$ cat config.mk
export PLATFORM = asap7
export DESIGN_NAME = mem_port_arbiter_flat
export DESIGN_NICKNAME = d
export VERILOG_FILES = /design/src/rtl/mem_port_arbiter_if.sv /design/src/rtl/mem_port_arbiter.sv /design/src/flat_wrapper.sv
export SDC_FILE = /design/constraint.sdc
export NUM_CORES = 1
export LEC_CHECK = 0
export BUFFER_PORTS_ARGS = -buffer_cell BUFx2_ASAP7_75t_R
export CORE_ASPECT_RATIO = 0.8
export CORE_MARGIN = 2
export CORE_UTILIZATION = 40
export CORNER = BC
export CTS_CLUSTER_DIAMETER = 25
export DETAILED_ROUTE_END_ITERATION = 16
export PLACE_DENSITY_LB_ADDON = 0.15
export SLEW_MARGIN = 20
export SYNTH_ARGS = -nofsm -noshare
export SYNTH_HDL_FRONTEND = slang
export SYNTH_SLANG_ARGS = --single-unit
$ cat constraint.sdc
# times in ps, capacitances in fF
create_clock -name ck -period 180 [get_ports ck]
set_input_delay 9 -clock ck [delete_from_list [all_inputs] [get_ports ck]]
set_output_delay 9 -clock ck [all_outputs]
set_load 1 [all_outputs]
$ cat src/rtl/mem_port_arbiter_if.sv
// mem_port_arbiter_if: requester, response and memory-side signals
// for the shared instruction/data memory arbiter.
interface mem_port_arbiter_if #(
  parameter int ADDR_W = 9,
  parameter int DATA_W = 16
);
  logic              if_req;
  logic [ADDR_W-1:0] if_addr;
  logic              if_gnt;
  logic              if_rvalid;
  logic [DATA_W-1:0] if_rdata;

  logic              ls_req;
  logic              ls_we;
  logic [ADDR_W-1:0] ls_addr;
  logic [DATA_W-1:0] ls_wdata;
  logic              ls_gnt;
  logic              ls_rvalid;
  logic [DATA_W-1:0] ls_rdata;

  logic              mem_en;
  logic              mem_we;
  logic [ADDR_W-1:0] mem_addr;
  logic [DATA_W-1:0] mem_wdata;
  logic [DATA_W-1:0] mem_rdata;

  logic              busy;

  modport slave (
    input  if_req, if_addr,
    input  ls_req, ls_we, ls_addr, ls_wdata,
    input  mem_rdata,
    output if_gnt, if_rvalid, if_rdata,
    output ls_gnt, ls_rvalid, ls_rdata,
    output mem_en, mem_we, mem_addr, mem_wdata,
    output busy
  );

  modport master (
    output if_req, if_addr,
    output ls_req, ls_we, ls_addr, ls_wdata,
    output mem_rdata,
    input  if_gnt, if_rvalid, if_rdata,
    input  ls_gnt, ls_rvalid, ls_rdata,
    input  mem_en, mem_we, mem_addr, mem_wdata,
    input  busy
  );
endinterface

$ cat src/rtl/mem_port_arbiter.sv
// mem_port_arbiter: single-port memory shared by fetch and load/store.
// Load/store wins; define MEM_ARB_STARVE_GUARD_EN to bound fetch wait.
module mem_port_arbiter #(
  parameter int ADDR_W       = 9,
  parameter int DATA_W       = 16,
  parameter int STARVE_LIMIT = 4
) (
  input  logic ck,
  input  logic rst,
  mem_port_arbiter_if.slave bus
);

  typedef enum logic [1:0] {
    IDLE,
    WAIT_IF,
    WAIT_LS
  } state_t;

  state_t            r_state;
  logic              r_if_rvalid;
  logic              r_ls_rvalid;
  logic [DATA_W-1:0] r_if_rdata;
  logic [DATA_W-1:0] r_ls_rdata;

  logic w_idle;
  logic w_guard_hit;
  logic w_ls_win;
  logic w_if_win;

  if (STARVE_LIMIT < 1 || STARVE_LIMIT > 15) begin : g_bad_limit
    $error("STARVE_LIMIT must be 1..15");
  end

`ifdef MEM_ARB_STARVE_GUARD_EN
  localparam logic [3:0] LIMIT = 4'(STARVE_LIMIT);

  logic [3:0] r_starve_cnt;

  assign w_guard_hit = bus.if_req &&
                       (r_starve_cnt == LIMIT);

  // count ls grants taken while fetch is waiting
  always_ff @(posedge ck or posedge rst) begin
    if (rst) begin
      r_starve_cnt <= '0;
    end else if (w_if_win || !bus.if_req) begin
      r_starve_cnt <= '0;
    end else if (w_ls_win && r_starve_cnt != LIMIT) begin
      r_starve_cnt <= r_starve_cnt + 4'd1;
    end
  end
`else
  assign w_guard_hit = 1'b0;
`endif

  assign w_idle   = !rst && (r_state == IDLE);
  assign w_ls_win = w_idle && bus.ls_req &&
                    !w_guard_hit;
  assign w_if_win = w_idle && bus.if_req &&
                    !w_ls_win;

  assign bus.if_gnt    = w_if_win;
  assign bus.ls_gnt    = w_ls_win;
  assign bus.mem_en    = w_if_win || w_ls_win;
  assign bus.mem_we    = w_ls_win && bus.ls_we;
  assign bus.mem_addr  = w_ls_win ? bus.ls_addr :
                         w_if_win ? bus.if_addr :
                         '0;
  assign bus.mem_wdata = w_ls_win ? bus.ls_wdata : '0;

  assign bus.if_rvalid = r_if_rvalid;
  assign bus.if_rdata  = r_if_rdata;
  assign bus.ls_rvalid = r_ls_rvalid;
  assign bus.ls_rdata  = r_ls_rdata;
  assign bus.busy      = (r_state != IDLE);

  // sequencer: one read in flight, response registered on return
  always_ff @(posedge ck or posedge rst) begin
    if (rst) begin
      r_state     <= IDLE;
      r_if_rvalid <= 1'b0;
      r_ls_rvalid <= 1'b0;
      r_if_rdata  <= '0;
      r_ls_rdata  <= '0;
    end else begin
      r_if_rvalid <= 1'b0;
      r_ls_rvalid <= 1'b0;
      unique case (r_state)
        IDLE: begin
          if (w_if_win) begin
            r_state <= WAIT_IF;
          end else if (w_ls_win && !bus.ls_we) begin
            r_state <= WAIT_LS;
          end
        end
        WAIT_IF: begin
          r_if_rdata  <= bus.mem_rdata;
          r_if_rvalid <= 1'b1;
          r_state     <= IDLE;
        end
        WAIT_LS: begin
          r_ls_rdata  <= bus.mem_rdata;
          r_ls_rvalid <= 1'b1;
          r_state     <= IDLE;
        end
        default: begin
          r_state <= IDLE;
        end
      endcase
    end
  end

endmodule

$ cat src/flat_wrapper.sv
// flat-port wrapper written by rule: the top's interface ports become plain ports
module mem_port_arbiter_flat 
#(
  parameter int ADDR_W       = 9,
  parameter int DATA_W       = 16,
  parameter int STARVE_LIMIT = 4
)
  (ck, rst, bus_if_req, bus_if_addr, bus_ls_req, bus_ls_we, bus_ls_addr, bus_ls_wdata, bus_mem_rdata, bus_if_gnt, bus_if_rvalid, bus_if_rdata, bus_ls_gnt, bus_ls_rvalid, bus_ls_rdata, bus_mem_en, bus_mem_we, bus_mem_addr, bus_mem_wdata, bus_busy);
  mem_port_arbiter_if #(.ADDR_W(ADDR_W), .DATA_W(DATA_W)) bus_i ();
  input  logic ck;
  input  logic rst;
  input wire logic [$bits(bus_i.if_req)-1:0] bus_if_req;
  input wire logic [$bits(bus_i.if_addr)-1:0] bus_if_addr;
  input wire logic [$bits(bus_i.ls_req)-1:0] bus_ls_req;
  input wire logic [$bits(bus_i.ls_we)-1:0] bus_ls_we;
  input wire logic [$bits(bus_i.ls_addr)-1:0] bus_ls_addr;
  input wire logic [$bits(bus_i.ls_wdata)-1:0] bus_ls_wdata;
  input wire logic [$bits(bus_i.mem_rdata)-1:0] bus_mem_rdata;
  output wire logic [$bits(bus_i.if_gnt)-1:0] bus_if_gnt;
  output wire logic [$bits(bus_i.if_rvalid)-1:0] bus_if_rvalid;
  output wire logic [$bits(bus_i.if_rdata)-1:0] bus_if_rdata;
  output wire logic [$bits(bus_i.ls_gnt)-1:0] bus_ls_gnt;
  output wire logic [$bits(bus_i.ls_rvalid)-1:0] bus_ls_rvalid;
  output wire logic [$bits(bus_i.ls_rdata)-1:0] bus_ls_rdata;
  output wire logic [$bits(bus_i.mem_en)-1:0] bus_mem_en;
  output wire logic [$bits(bus_i.mem_we)-1:0] bus_mem_we;
  output wire logic [$bits(bus_i.mem_addr)-1:0] bus_mem_addr;
  output wire logic [$bits(bus_i.mem_wdata)-1:0] bus_mem_wdata;
  output wire logic [$bits(bus_i.busy)-1:0] bus_busy;
  assign bus_i.if_req = bus_if_req;
  assign bus_i.if_addr = bus_if_addr;
  assign bus_i.ls_req = bus_ls_req;
  assign bus_i.ls_we = bus_ls_we;
  assign bus_i.ls_addr = bus_ls_addr;
  assign bus_i.ls_wdata = bus_ls_wdata;
  assign bus_i.mem_rdata = bus_mem_rdata;
  assign bus_if_gnt = bus_i.if_gnt;
  assign bus_if_rvalid = bus_i.if_rvalid;
  assign bus_if_rdata = bus_i.if_rdata;
  assign bus_ls_gnt = bus_i.ls_gnt;
  assign bus_ls_rvalid = bus_i.ls_rvalid;
  assign bus_ls_rdata = bus_i.ls_rdata;
  assign bus_mem_en = bus_i.mem_en;
  assign bus_mem_we = bus_i.mem_we;
  assign bus_mem_addr = bus_i.mem_addr;
  assign bus_mem_wdata = bus_i.mem_wdata;
  assign bus_busy = bus_i.busy;
  mem_port_arbiter #(.ADDR_W(ADDR_W), .DATA_W(DATA_W), .STARVE_LIMIT(STARVE_LIMIT)) u_core (.ck(ck), .rst(rst), .bus(bus_i));
endmodule
# Word level (Yosys, flattened, before mapping)
# Cells that the tools add are included.
dict set report word_totals {
  regBits 36
  wordCells 28
}
dict set report classes {
  n_eq_ne 3
  n_mux 8
  n_reduce_logical 12
}
# cell count
set ops {}
lappend ops {{two-way mux 9 bit} 2}
lappend ops {{two-way mux 16 bit} 1}
lappend ops {{logical AND 1 bit} 6}
lappend ops {{two-way mux 2 bit} 3}
lappend ops {{logical NOT 1 bit} 3}
lappend ops {{inequality test 3 x 2 -> 1 bit, second input constant} 1}
lappend ops {{equality test 2 x 1 -> 1 bit, second input constant} 1}
lappend ops {{equality test 2 bit, second input constant} 1}
lappend ops {{logical NOT 2 bit} 1}
lappend ops {{two-way mux 1 bit} 2}
lappend ops {{nonzero test 2 bit} 1}
lappend ops {{logical OR 1 bit} 1}

# Depth between registers and ports, before layout
# Gate-level depths: netlist (run 1).
dict set report logic_depth {
  word_depth 7
  depth_mapped 5
}

# Least setup slack after synthesis (run 1)
# No wires, ideal clock.
dict set report synth_timing {
  kind {input to register}
  from {input port rst}
  to {register u_core.r_state[1]}
  setup_ps 14.6
  arrival_time_ps 163.7
  path_slack_ps 1.7
  stages 4
  n_path_buf 1
  path_cell_list {INVx1 > AND3x1 > BUFx3 > AND2x2}
}
dict set report synth_via {
  elab_chain_len 7
  elab_cells_between_ends 10
  classes_between {1 x eq/ne; 2 x mux; 7 x reduce/logical}
}
# element line_no
set synth_lines {}
lappend synth_lines {{from (decl)} flat_wrapper.sv:11} ;# input logic rst;
lappend synth_lines {{logical NOT 1 bit (*)} mem_port_arbiter.sv:56} ;# assign w_idle = !rst && (r_state == IDLE);
lappend synth_lines {{logical AND 1 bit (*)} mem_port_arbiter.sv:56}
lappend synth_lines {{logical AND 1 bit (*)} mem_port_arbiter.sv:57} ;# assign w_ls_win = w_idle && bus.ls_req &&
lappend synth_lines {{named net bus_ls_gnt} flat_wrapper.sv:22} ;# output wire logic [$bits(bus_i.ls_gnt)-1:0] bus_ls_gnt;
lappend synth_lines {{logical NOT 1 bit} mem_port_arbiter.sv:60} ;# !w_ls_win;
lappend synth_lines {{logical AND 1 bit} mem_port_arbiter.sv:59} ;# assign w_if_win = w_idle && bus.if_req &&
lappend synth_lines {{two-way mux 2 bit} mem_port_arbiter.sv:90} ;# if (w_if_win) begin
lappend synth_lines {{two-way mux 2 bit} mem_port_arbiter.sv:88} ;# unique case (r_state)
lappend synth_lines {{to (signal assigned)} mem_port_arbiter.sv:91} ;# r_state <= WAIT_IF;
lappend synth_lines {{to (signal assigned)} mem_port_arbiter.sv:93} ;# r_state <= WAIT_LS;
lappend synth_lines {{to (signal assigned)} mem_port_arbiter.sv:99} ;# r_state <= IDLE;
lappend synth_lines {{to (decl)} mem_port_arbiter.sv:19} ;# state_t r_state;
# The timed path passes the listed nets; every way through them passes the cells marked *.
# A chain may end at the register's enable or synchronous reset.

# Final worst setup path (run 1)
dict set report layout_timing {
  from {register u_core.r_state[0]}
  to {output port bus_mem_wdata[5]}
}
dict set report layout_via {
  elab_chain_len 4
}
# element line_no
set layout_lines {}
lappend layout_lines {{from (signal assigned)} mem_port_arbiter.sv:80} ;# r_state <= IDLE;
lappend layout_lines {{from (signal assigned)} mem_port_arbiter.sv:91}
lappend layout_lines {{from (signal assigned)} mem_port_arbiter.sv:93}
lappend layout_lines {{logical NOT 2 bit} mem_port_arbiter.sv:56}
lappend layout_lines {{logical AND 1 bit} mem_port_arbiter.sv:56}
lappend layout_lines {{logical AND 1 bit} mem_port_arbiter.sv:57}
lappend layout_lines {{two-way mux 16 bit} mem_port_arbiter.sv:69} ;# assign bus.mem_wdata = w_ls_win ? bus.ls_wdata : '0;
lappend layout_lines {{to (decl)} flat_wrapper.sv:28} ;# output wire logic [$bits(bus_i.mem_wdata)-1:0] bus_mem_wdata;
# No other way between the ends.

==> impl_metrics.env, run 1 <==
export IMPL_hp_class="in -> reg"
export IMPL_synth_area_leader_cell="DFFASRHQNx1"
export IMPL_yosysMostFrequentCell="INVx1"
export IMPL_via_per_inst=5.82
export IMPL_drive_gt1_share_pct=58.4
export IMPL_core_um2=62.9
export IMPL_min_period_ps=184
export IMPL_status="finished, violations left"
export IMPL_utilization_pct=65.0
export IMPL_drc=0
export IMPL_leakage_uw=0.0220
export IMPL_relSlewSlack_pct=82.2
export IMPL_areaGrowthSynthToFinish_pct=56.8
export IMPL_timing_hold_ws_ps=0.507
export IMPL_synth_simple_area_share_pct=19.8
export IMPL_timing_fmax_mhz=5430
export IMPL_drv_slew=0
export IMPL_ys_seq_area_share_pct=52.3
export IMPL_hpwl_um=655
export IMPL_powerDensity_nw_per_um2=21500
export IMPL_synthTopCellsByCount="38 x INVx1, 36 x DFFASRHQNx1, 32 x OA21x2, 32 x OR3x1, 21 x AND2x2"
export IMPL_path_clk_slew_ps=24
export IMPL_synth_compound_area_share_pct=16.5
export IMPL_fin_setup_tns_ps=-38.2
export IMPL_cts_setup_buffers=0
export IMPL_grt_max_degree=27
export IMPL_clock_sinks=36
export IMPL_ys_seq_elements=36
export IMPL_synthArstFlopShare_pct=100
export IMPL_netlist_area_leader_share_pct=52.3
export IMPL_critical_path_class="reg -> out"
export IMPL_initial_utilization_pct=41.5
export IMPL_ys_types=16
export IMPL_synth_top_flop_cell="DFFASRHQNx1"
export IMPL_wirelength_um=829
export IMPL_grt_overflow=0
export IMPL_setup_worst_path_end_class="output port"
export IMPL_syn_area_um2=26.1
export IMPL_die_x_um=13.0
export IMPL_rsz0062_at_grt="true"
export IMPL_drt_iter0_markers=49
export IMPL_setup_violations=15
export IMPL_min_period_over_period_pct=102
export IMPL_crit_path_max_incr_delay_ps=47
export IMPL_place_gp_congestion=0.582
export IMPL_fin_ws_ps=-4.05
export IMPL_crit_family="simple AND/OR/NAND/NOR gates"
export IMPL_critical_path_required_ps=171
export IMPL_grt_usage_pct=6.55
export IMPL_hp_start="bus_mem_rdata[8]"
export IMPL_grt_pass1_wl_um=1190
export IMPL_cts_tree="built"
export IMPL_maxCapViolations=0
export IMPL_cts_buffer_depth=2
export IMPL_final_antenna_net_count=0
export IMPL_synth_avg_cell_area_um2=0.139
export IMPL_critPathLaunchType="flop"
export IMPL_tightest_slew_ps=57.1
export IMPL_cp_arrival_ps=175
export IMPL_cp_max_fo=6
export IMPL_insertedDiodeCount=0
export IMPL_worstPathCellList="AND2x4 > AND3x4 > BUFx3 > AND2x2 > BUFx2"
export IMPL_hold_viol_final=0
export IMPL_clock_skew_ps=2.91
export IMPL_io_buffers=118
export IMPL_synth_adder_area_share_pct=0
export IMPL_ys_warn_count=1
export IMPL_fillers=377
export IMPL_path_buf_inv=2
export IMPL_slowest_stage="DFFASRHQNx1"
export IMPL_ir_worst_vdd_mv=5.22
export IMPL_num_vias=2445
export IMPL_clock_latency_ps=37
export IMPL_r2r_start="u_core.r_state[1]$_DFFE_PP0P_"
export IMPL_die_h_um=11.2
export IMPL_dieArea_um2=146
export IMPL_nNetsFinal=423
export IMPL_failed_checks="negative setup slack"
export IMPL_ios=119
export IMPL_h_tree_depth=2
export IMPL_startpoint="u_core.r_state[0]$_DFFE_PP0P_"
export IMPL_row_count=26
export IMPL_synthXorXnorAreaFrac_pct=0
export IMPL_cts_made_buffers=5
export IMPL_synth_comb_area_leader="simple AND/OR/NAND/NOR gates"
export IMPL_grt_pass1_vias=2351
export IMPL_wl_per_cell_um=1.97
export IMPL_clock_root_buffer="BUFx2"
export IMPL_synthCells=188
export IMPL_synth_area_leaders="DFFASRHQNx1 52%, OA21x2 13%, OR3x1 11%, AND2x2 7.0%, INVx1 6.4%"
export IMPL_dr_pass1_iters=4
export IMPL_p_total_uw=880
[tightest hold or removal path, cell delays in order]
cell and delay, ps:
BUFx2 12, OR3x1 20, OA21x2 12
[what timing repair did]
item,CTS,global route
hold buffers,19,2
endpoints found under the hold margin,35,3
pin swaps,1,7
resized for setup,3,32
cloned,1,3
endpoints found under the setup margin,27,27
[where the power goes]
group	internal (uW)	switching [uW]	total, uW	leakage [uW]
Clock	87.3	95.8	183	0.000522
Sequential	352	19.4	371	0.00433
Combinational	186	140	326	0.0171
Total	625	256	880	0.0220
[registers in the layout (all words and copies together), names as in the netlist]
register,flops
u_core.bus.ls_rvalid,1
u_core.bus.if_rvalid,1
u_core.bus.if_rdata,16
u_core.bus.ls_rdata,16
u_core.r_state,2
[routing by layer]
layer / routed length, um / GRT usage (%) / vias up
M4: 146 / 5.79 / 73
M7: 0 / 0 / -
M2: 251 / 11.3 / 1233
M1: - / - / 932
M5: 75 / 3.38 / 0
M3: 355 / 12.1 / 207
M6: 0 / 0 / 0
[area by class of cell]
type	instances	area (um2)	area share, %
Inverter	40	1.79	4.39
Timing Repair Buffer	149	11.6	28.5
Tie cell	36	1.57	3.85
Clock buffer	7	0.714	1.75
Sequential cell	36	13.6	33.4
Multi-Input combinational cell	100	10.0	24.5
Tap cell	52	1.52	3.71
[final timing paths]
kind	end	slack (ps)	cells after the start
setup / recovery	bus_mem_wdata[5]	-4	5
hold / removal	u_core.bus.if_rdata[8]$_DFFE_PP0P_	0.5	3
setup reg to reg	u_core.bus.ls_rdata[1]$_DFFE_PP0P_	22	4
hold reg to reg	u_core.bus.if_rdata[3]$_DFFE_PP0P_	49	2
max in group asynchronous	u_core.bus.if_rdata[7]$_DFFE_PP0P_	156	4
min in group asynchronous	u_core.bus.if_rdata[11]$_DFFE_PP0P_	3	3
[through the flow]
stage | setup slack, ps | instance area, um2 | instances
floorplan | 1.66 | 27.6 | 223
global placement | 29.0 | 37.2 | 388
detailed placement | 27.8 | 37.2 | 388
CTS | -4.51 | 39.5 | 415
global route | -8.47 | 40.9 | 420
finish | -4.05 | 40.9 | 420
[cell usage in the layout, fill, tap and decap left out]
cell           n
DFFASRHQNx1   36
BUFx6f         7
OR3x1         32
BUFx2        128
AND4x1         2
BUFx8          2
INVx3          1
OA21x2        32
AND2x2        16
OR2x2          1
INVx2          1
AND2x4         6
AND4x2         1
INVx1         38
TIEHIx1       36
BUFx3         19
AND3x4         1
AO32x1         9
[logic make-up (layout without fill, tap and decap cells)]
| family | count (synthesis) | after routing |
|---|---|---|
| buffers and inverters | 52 | 196 |
| other | 1 | 36 |
| AND/OR/NAND/NOR | 58 | 59 |
| AO/OA/AOI/OAI | 41 | 41 |
| flip-flops | 36 | 36 |
Note: power is estimated with default switching activity, not from simulation.
==> run 2: changes to the inputs <==
Settings changed: PLACE_DENSITY set to 0.81, PLACE_DENSITY_LB_ADDON 0.15 to not set.
==> run 2 against run 1 <==
The run still ends with negative setup slack unresolved. First-iteration DRC count rose by 22%. Register-to-register slack improved by 2 ps. Power fell by 0.65%. Setup slack improved by 1.5 ps. Global-route usage fell by 0.052 points. Clock skew fell by 0.58 ps. Sequential power barely moved. Die area did not move. Wire length fell by 3.9%. Sequential cell count did not move. Non-clock buffer count fell by 2. Largest cell class unchanged. Highest routed layer unchanged.
==> impl_metrics.env, run 2 (synthesis results as in run 1) <==
export IMPL_cp_max_fo=6
export IMPL_insertedDiodeCount=0
export IMPL_tightest_slew_ps=90.7
export IMPL_clock_skew_ps=2.33
export IMPL_switching_share_pct=28.9
export IMPL_powerDensity_nw_per_um2=21700
export IMPL_ir_worst_vdd_mv=4.99
export IMPL_fin_setup_tns_ps=-28.7
export IMPL_failed_checks="negative setup slack"
export IMPL_dieArea_um2=146
export IMPL_worstPathCellList="AND2x4 > AND3x4 > BUFx3 > AND2x2 > BUFx2"
export IMPL_setup_worst_path_end_class="output port"
export IMPL_core_um2=62.9
export IMPL_p_seq_share_pct=42.4
export IMPL_min_period_over_period_pct=101
export IMPL_finish_instance_area_um2=40.3
export IMPL_clock_sinks=36
export IMPL_final_common_cell="BUFx2"
export IMPL_drv_slew=0
export IMPL_critical_path_required_ps=171
export IMPL_place_gp_congestion=0.555
export IMPL_wl_per_cell_um=1.91
export IMPL_row_count=26
export IMPL_via_per_inst=5.78
export IMPL_placed_cell_area_um2=37.1
export IMPL_io_buffers=118
export IMPL_hpwl_um=639
export IMPL_timing_fmax_mhz=5480
export IMPL_areaGrowthSynthToFinish_pct=54.7
export IMPL_min_period_ps=183
export IMPL_cts_setup_buffers=0
export IMPL_drt_iter0_markers=60
export IMPL_grt_max_degree=37
export IMPL_cts_buffer_depth=2
export IMPL_grt_pass1_vias=2285
export IMPL_hp_class="in -> async"
export IMPL_h_tree_depth=2
export IMPL_slowest_stage="DFFASRHQNx1"
export IMPL_place_inst=387
export IMPL_fin_cells=418
export IMPL_critPathLaunchType="flop"
export IMPL_cts_made_buffers=5
export IMPL_wl_m2_um=231
export IMPL_relSlewSlack_pct=71.7
export IMPL_path_buf_inv=2
export IMPL_utilization_pct=64.1
export IMPL_initial_utilization_pct=41.5
export IMPL_fin_ws_ps=-2.52
export IMPL_status="finished, violations left"
export IMPL_grt_pass1_wl_um=1190
export IMPL_maxCapViolations=0
export IMPL_grt_usage_pct=6.50
export IMPL_drive_gt1_share_pct=58.5
export IMPL_crit_path_max_incr_delay_ps=47
export IMPL_cts_tree="built"
export IMPL_drc=0
export IMPL_hold_viol_final=0
export IMPL_cp_arrival_ps=174
export IMPL_grt_overflow=0
export IMPL_wirelength_um=797
export IMPL_setup_violations=16
export IMPL_num_vias=2415
export IMPL_nNetsFinal=421
export IMPL_clock_root_buffer="BUFx2"
export IMPL_dr_pass1_iters=4
export IMPL_wl_m4_um=132
export IMPL_ios=119
export IMPL_p_int_uw=622
export IMPL_leakage_uw=0.0213
export IMPL_path_clk_slew_ps=22
export IMPL_rsz0062_at_grt="true"
export IMPL_layout_common_cells="131 x BUFx2, 38 x INVx1, 36 x DFFASRHQNx1, 36 x TIEHIx1"
export IMPL_die_x_um=13.0
export IMPL_wl_m3_um=353
export IMPL_critical_path_class="reg -> out"
export IMPL_die_h_um=11.2
export IMPL_clkPwrFrac_pct=20.6
export IMPL_p_comb_share_pct=37.0
export IMPL_crit_family="simple AND/OR/NAND/NOR gates"
export IMPL_clock_latency_ps=37
export IMPL_final_antenna_net_count=0
export IMPL_power_switching_uw=253
## run 2: final cells by class
class,instances,area (um2)
fillers,356,22.6
flip-flops and latches,36,13.6
repair buffers,147,11.3
multi-input cells,100,9.84
inverters,40,1.79
tie cells,36,1.57
well taps,52,1.52
clock buffers,7,0.714
## run 2: metrics by stage
stage          total power, uW  setup WS [ps]  hold slack [ps]
3_5_place_dp               687           28.5             21.4
6_report                   875          -2.52             4.59
2_1_floorplan              554           1.66             7.87
3_3_place_gp               683           30.5             21.0
5_1_grt                    905          -7.56             6.99
4_1_cts                    876          -2.64          0.00295
## run 2: layer usage
layer	vias up	track usage, %	part of all wire [%]
M6	0	0	0
M2	1193	11.3	29
M7	-	0	0
M3	217	12.3	44
M4	77	4.67	17
M5	0	4.04	9.9
M1	928	-	-
## run 2: repair_timing
item,CTS,global route
gates resized for setup,11,15
hold buffers,18,3
pin swaps,1,10
hold endpoints to repair,26,4
endpoints found under the setup margin,27,27
cloned,3,0
## run 2: final timing paths
check	startpoint	end	slack, ps	depth (start not counted)
setup reg to reg	u_core.r_state[0]$_DFFE_PP0P_	u_core.bus.if_rdata[1]$_DFFE_PP0P_	25	4
min in group ck	rst	u_core.r_state[0]$_DFFE_PP0P_	8	4
setup / recovery	u_core.r_state[0]$_DFFE_PP0P_	bus_mem_wdata[0]	-3	5
hold / removal	rst	u_core.r_state[1]$_DFFE_PP0P_	5	3
max in group asynchronous	rst	u_core.bus.ls_rdata[3]$_DFFE_PP0P_	145	3
hold reg to reg	u_core.bus.ls_rdata[14]$_DFFE_PP0P_	u_core.bus.ls_rdata[14]$_DFFE_PP0P_	49	2
## run 2: worst reg2reg max path: cells and delay by family, from the launching register on
kind	cells	stage delay [ps]
buffers and inverters	2	38
flip-flops	1	47
AND/OR/NAND/NOR	1	32
AO/OA/AOI/OAI	1	25
## run 2: power groups by stage
stage | registers [uW] | clock network, uW | logic (uW)
2_1_floorplan | 378 | 0 | 177
3_3_place_gp | 379 | 0 | 304
3_5_place_dp | 380 | 0 | 307
4_1_cts | 371 | 182 | 323
5_1_grt | 374 | 189 | 343
6_report | 371 | 180 | 323
==> run 3: changes to the inputs <==
Settings changed: CORE_ASPECT_RATIO 0.8 to 0.75, TNS_END_PERCENT set to 100.
==> run 3 against run 2 <==
First-iteration DRC count grew 5.0%. Clock skew shrank 0.83 ps. Maximum frequency grew 0.33%. Critical path type unchanged. The flow still finishes with violations (negative setup slack).
==> impl_metrics.env, run 3 (synthesis results as in run 1) <==
export IMPL_clock_sinks=36
export IMPL_powerDensity_nw_per_um2=21400
export IMPL_rsz0062_at_grt="true"
export IMPL_critical_path_required_ps=171
export IMPL_path_clk_slew_ps=21
export IMPL_cp_arrival_ps=173
export IMPL_relSlewSlack_pct=84.7
export IMPL_wl_per_cell_um=1.94
export IMPL_hold_viol_final=0
export IMPL_critical_path_class="reg -> out"
export IMPL_critPathLaunchType="flop"
export IMPL_hp_start="bus_mem_rdata[8]"
export IMPL_final_common_cell="BUFx2"
export IMPL_drt_iter0_markers=63
export IMPL_io_buffers=118
export IMPL_final_antenna_net_count=0
export IMPL_crit_path_max_incr_delay_ps=47
export IMPL_clkPwrFrac_pct=20.2
export IMPL_hpwl_um=643
export IMPL_drive_gt1_share_pct=58.4
export IMPL_utilization_pct=65.5
export IMPL_dp_slack_ps=28.1
export IMPL_core_um2=62.3
export IMPL_fin_ws_ps=-1.93
export IMPL_num_vias=2428
export IMPL_wl_m4_um=135
export IMPL_insertedDiodeCount=0
export IMPL_grt_overflow=0
export IMPL_hp_class="in -> reg"
export IMPL_cts_buffer_depth=2
export IMPL_drv_slew=0
export IMPL_finish_instance_area_um2=40.8
export IMPL_p_seq_share_pct=42.3
export IMPL_min_period_over_period_pct=101
export IMPL_layout_common_cells="126 x BUFx2, 38 x INVx1, 36 x DFFASRHQNx1, 36 x TIEHIx1"
export IMPL_dr_pass1_iters=4
export IMPL_clock_skew_ps=1.50
export IMPL_power_switching_uw=255
export IMPL_failed_checks="negative setup slack"
export IMPL_clock_latency_ps=36
export IMPL_nNetsFinal=423
export IMPL_p_total_uw=875
export IMPL_min_period_ps=182
export IMPL_die_x_um=13.3
export IMPL_wl_m3_um=348
export IMPL_row_count=25
export IMPL_ios=119
export IMPL_clock_root_buffer="BUFx2"
export IMPL_die_h_um=11.0
export IMPL_grt_pass1_wl_um=1230
export IMPL_leakage_uw=0.0220
export IMPL_slowest_stage="DFFASRHQNx1"
export IMPL_grt_max_degree=20
export IMPL_wirelength_um=810
export IMPL_grt_usage_pct=6.57
export IMPL_dieArea_um2=146
export IMPL_tightest_slew_ps=49.1
export IMPL_p_comb_share_pct=37.5
export IMPL_cp_max_fo=6
export IMPL_cts_tree="built"
export IMPL_place_gp_congestion=0.551
export IMPL_timing_fmax_mhz=5500
export IMPL_r2r_start="u_core.r_state[1]$_DFFE_PP0P_"
export IMPL_setup_worst_path_end_class="output port"
export IMPL_areaGrowthSynthToFinish_pct=56.5
export IMPL_startpoint="u_core.r_state[0]$_DFFE_PP0P_"
export IMPL_worstPathCellList="AND2x4 > AND3x4 > BUFx6f > OR2x2 > BUFx3"
export IMPL_cts_setup_buffers=0
export IMPL_h_tree_depth=2
export IMPL_maxCapViolations=0
export IMPL_initial_utilization_pct=41.8
export IMPL_wl_m2_um=252
export IMPL_setup_violations=9
export IMPL_p_int_uw=620
export IMPL_via_per_inst=5.81
export IMPL_ir_worst_vdd_mv=6.97
export IMPL_grt_pass1_vias=2377
export IMPL_status="finished, violations left"
export IMPL_switching_share_pct=29.2
export IMPL_drc=0
export IMPL_placed_cell_area_um2=37.2
export IMPL_cts_made_buffers=5
[run 3: cell types whose count changed in the layout (fill, tap and decap cells not counted)]
cell	previous run	this run
BUFx12	0	1
AND2x2	19	17
BUFx3	17	21
BUFx2	131	126
AND4x1	1	2
BUFx8	2	0
AND4x2	2	1
BUFx4f	0	1
BUFx6f	4	7
AND2x4	3	5
[run 3: layout make-up]
cell class,count,area [um2]
flip-flops and latches,36,13.6
well taps,50,1.46
repair buffers,149,11.7
inverters,40,1.79
multi-input cells,100,9.94
tie cells,36,1.57
fillers,359,21.5
clock buffers,7,0.671
[run 3: metal layers]
| layer | share of wire, % | global-route usage, % | vias up |
|---|---|---|---|
| M7 | 0 | 0 | - |
| M1 | - | - | 932 |
| M4 | 17 | 4.45 | 73 |
| M6 | 0 | 0 | 0 |
| M2 | 31 | 12.4 | 1211 |
| M3 | 43 | 11.9 | 212 |
| M5 | 9.1 | 3.85 | 0 |
[run 3: power groups by stage]
stage / sequential [uW] / clock, uW / combinational (uW)
finish: 370 / 177 / 328
detailed placement: 379 / 0 / 308
global placement: 378 / 0 / 305
CTS: 371 / 178 / 323
global route: 373 / 187 / 348
floorplan: 378 / 0 / 177
[run 3: through the flow]
step / hold slack, ps / cells / setup TNS, ps
4_1_cts: 0.247 / 416 / -56.1
6_report: 2.19 / 418 / -10.4
2_1_floorplan: 7.87 / 223 / 0
3_5_place_dp: 20.9 / 386 / 0
3_3_place_gp: 20.9 / 386 / 0
5_1_grt: 1.56 / 418 / -115
[run 3: worst paths after layout]
kind	endpoint	slack (ps)	cells past startpoint
max in group asynchronous	u_core.bus.if_rdata[0]$_DFFE_PP0P_	151	4
min in group asynchronous	u_core.bus.if_rdata[15]$_DFFE_PP0P_	10	4
max reg2reg	u_core.bus.if_rdata[11]$_DFFE_PP0P_	25	5
min	u_core.bus.if_rdata[8]$_DFFE_PP0P_	2	3
min reg2reg	u_core.bus.ls_rdata[11]$_DFFE_PP0P_	49	2
max	bus_mem_en	-2	5
[run 3: worst max-delay path, delay by kind of cell, from the launching register on]
family	cells	cell delay, ps
buffers and inverters	2	27
DFF	1	47
and+or+nand+nor	3	61
[run 3: what timing repair did]
action | CTS | global route
pin swaps | 1 | 7
gates cloned | 3 | 1
hold buffers | 20 | 1
hold endpoints to repair | 48 | 2
endpoints found under the setup margin | 27 | 27
resized for setup | 6 | 33
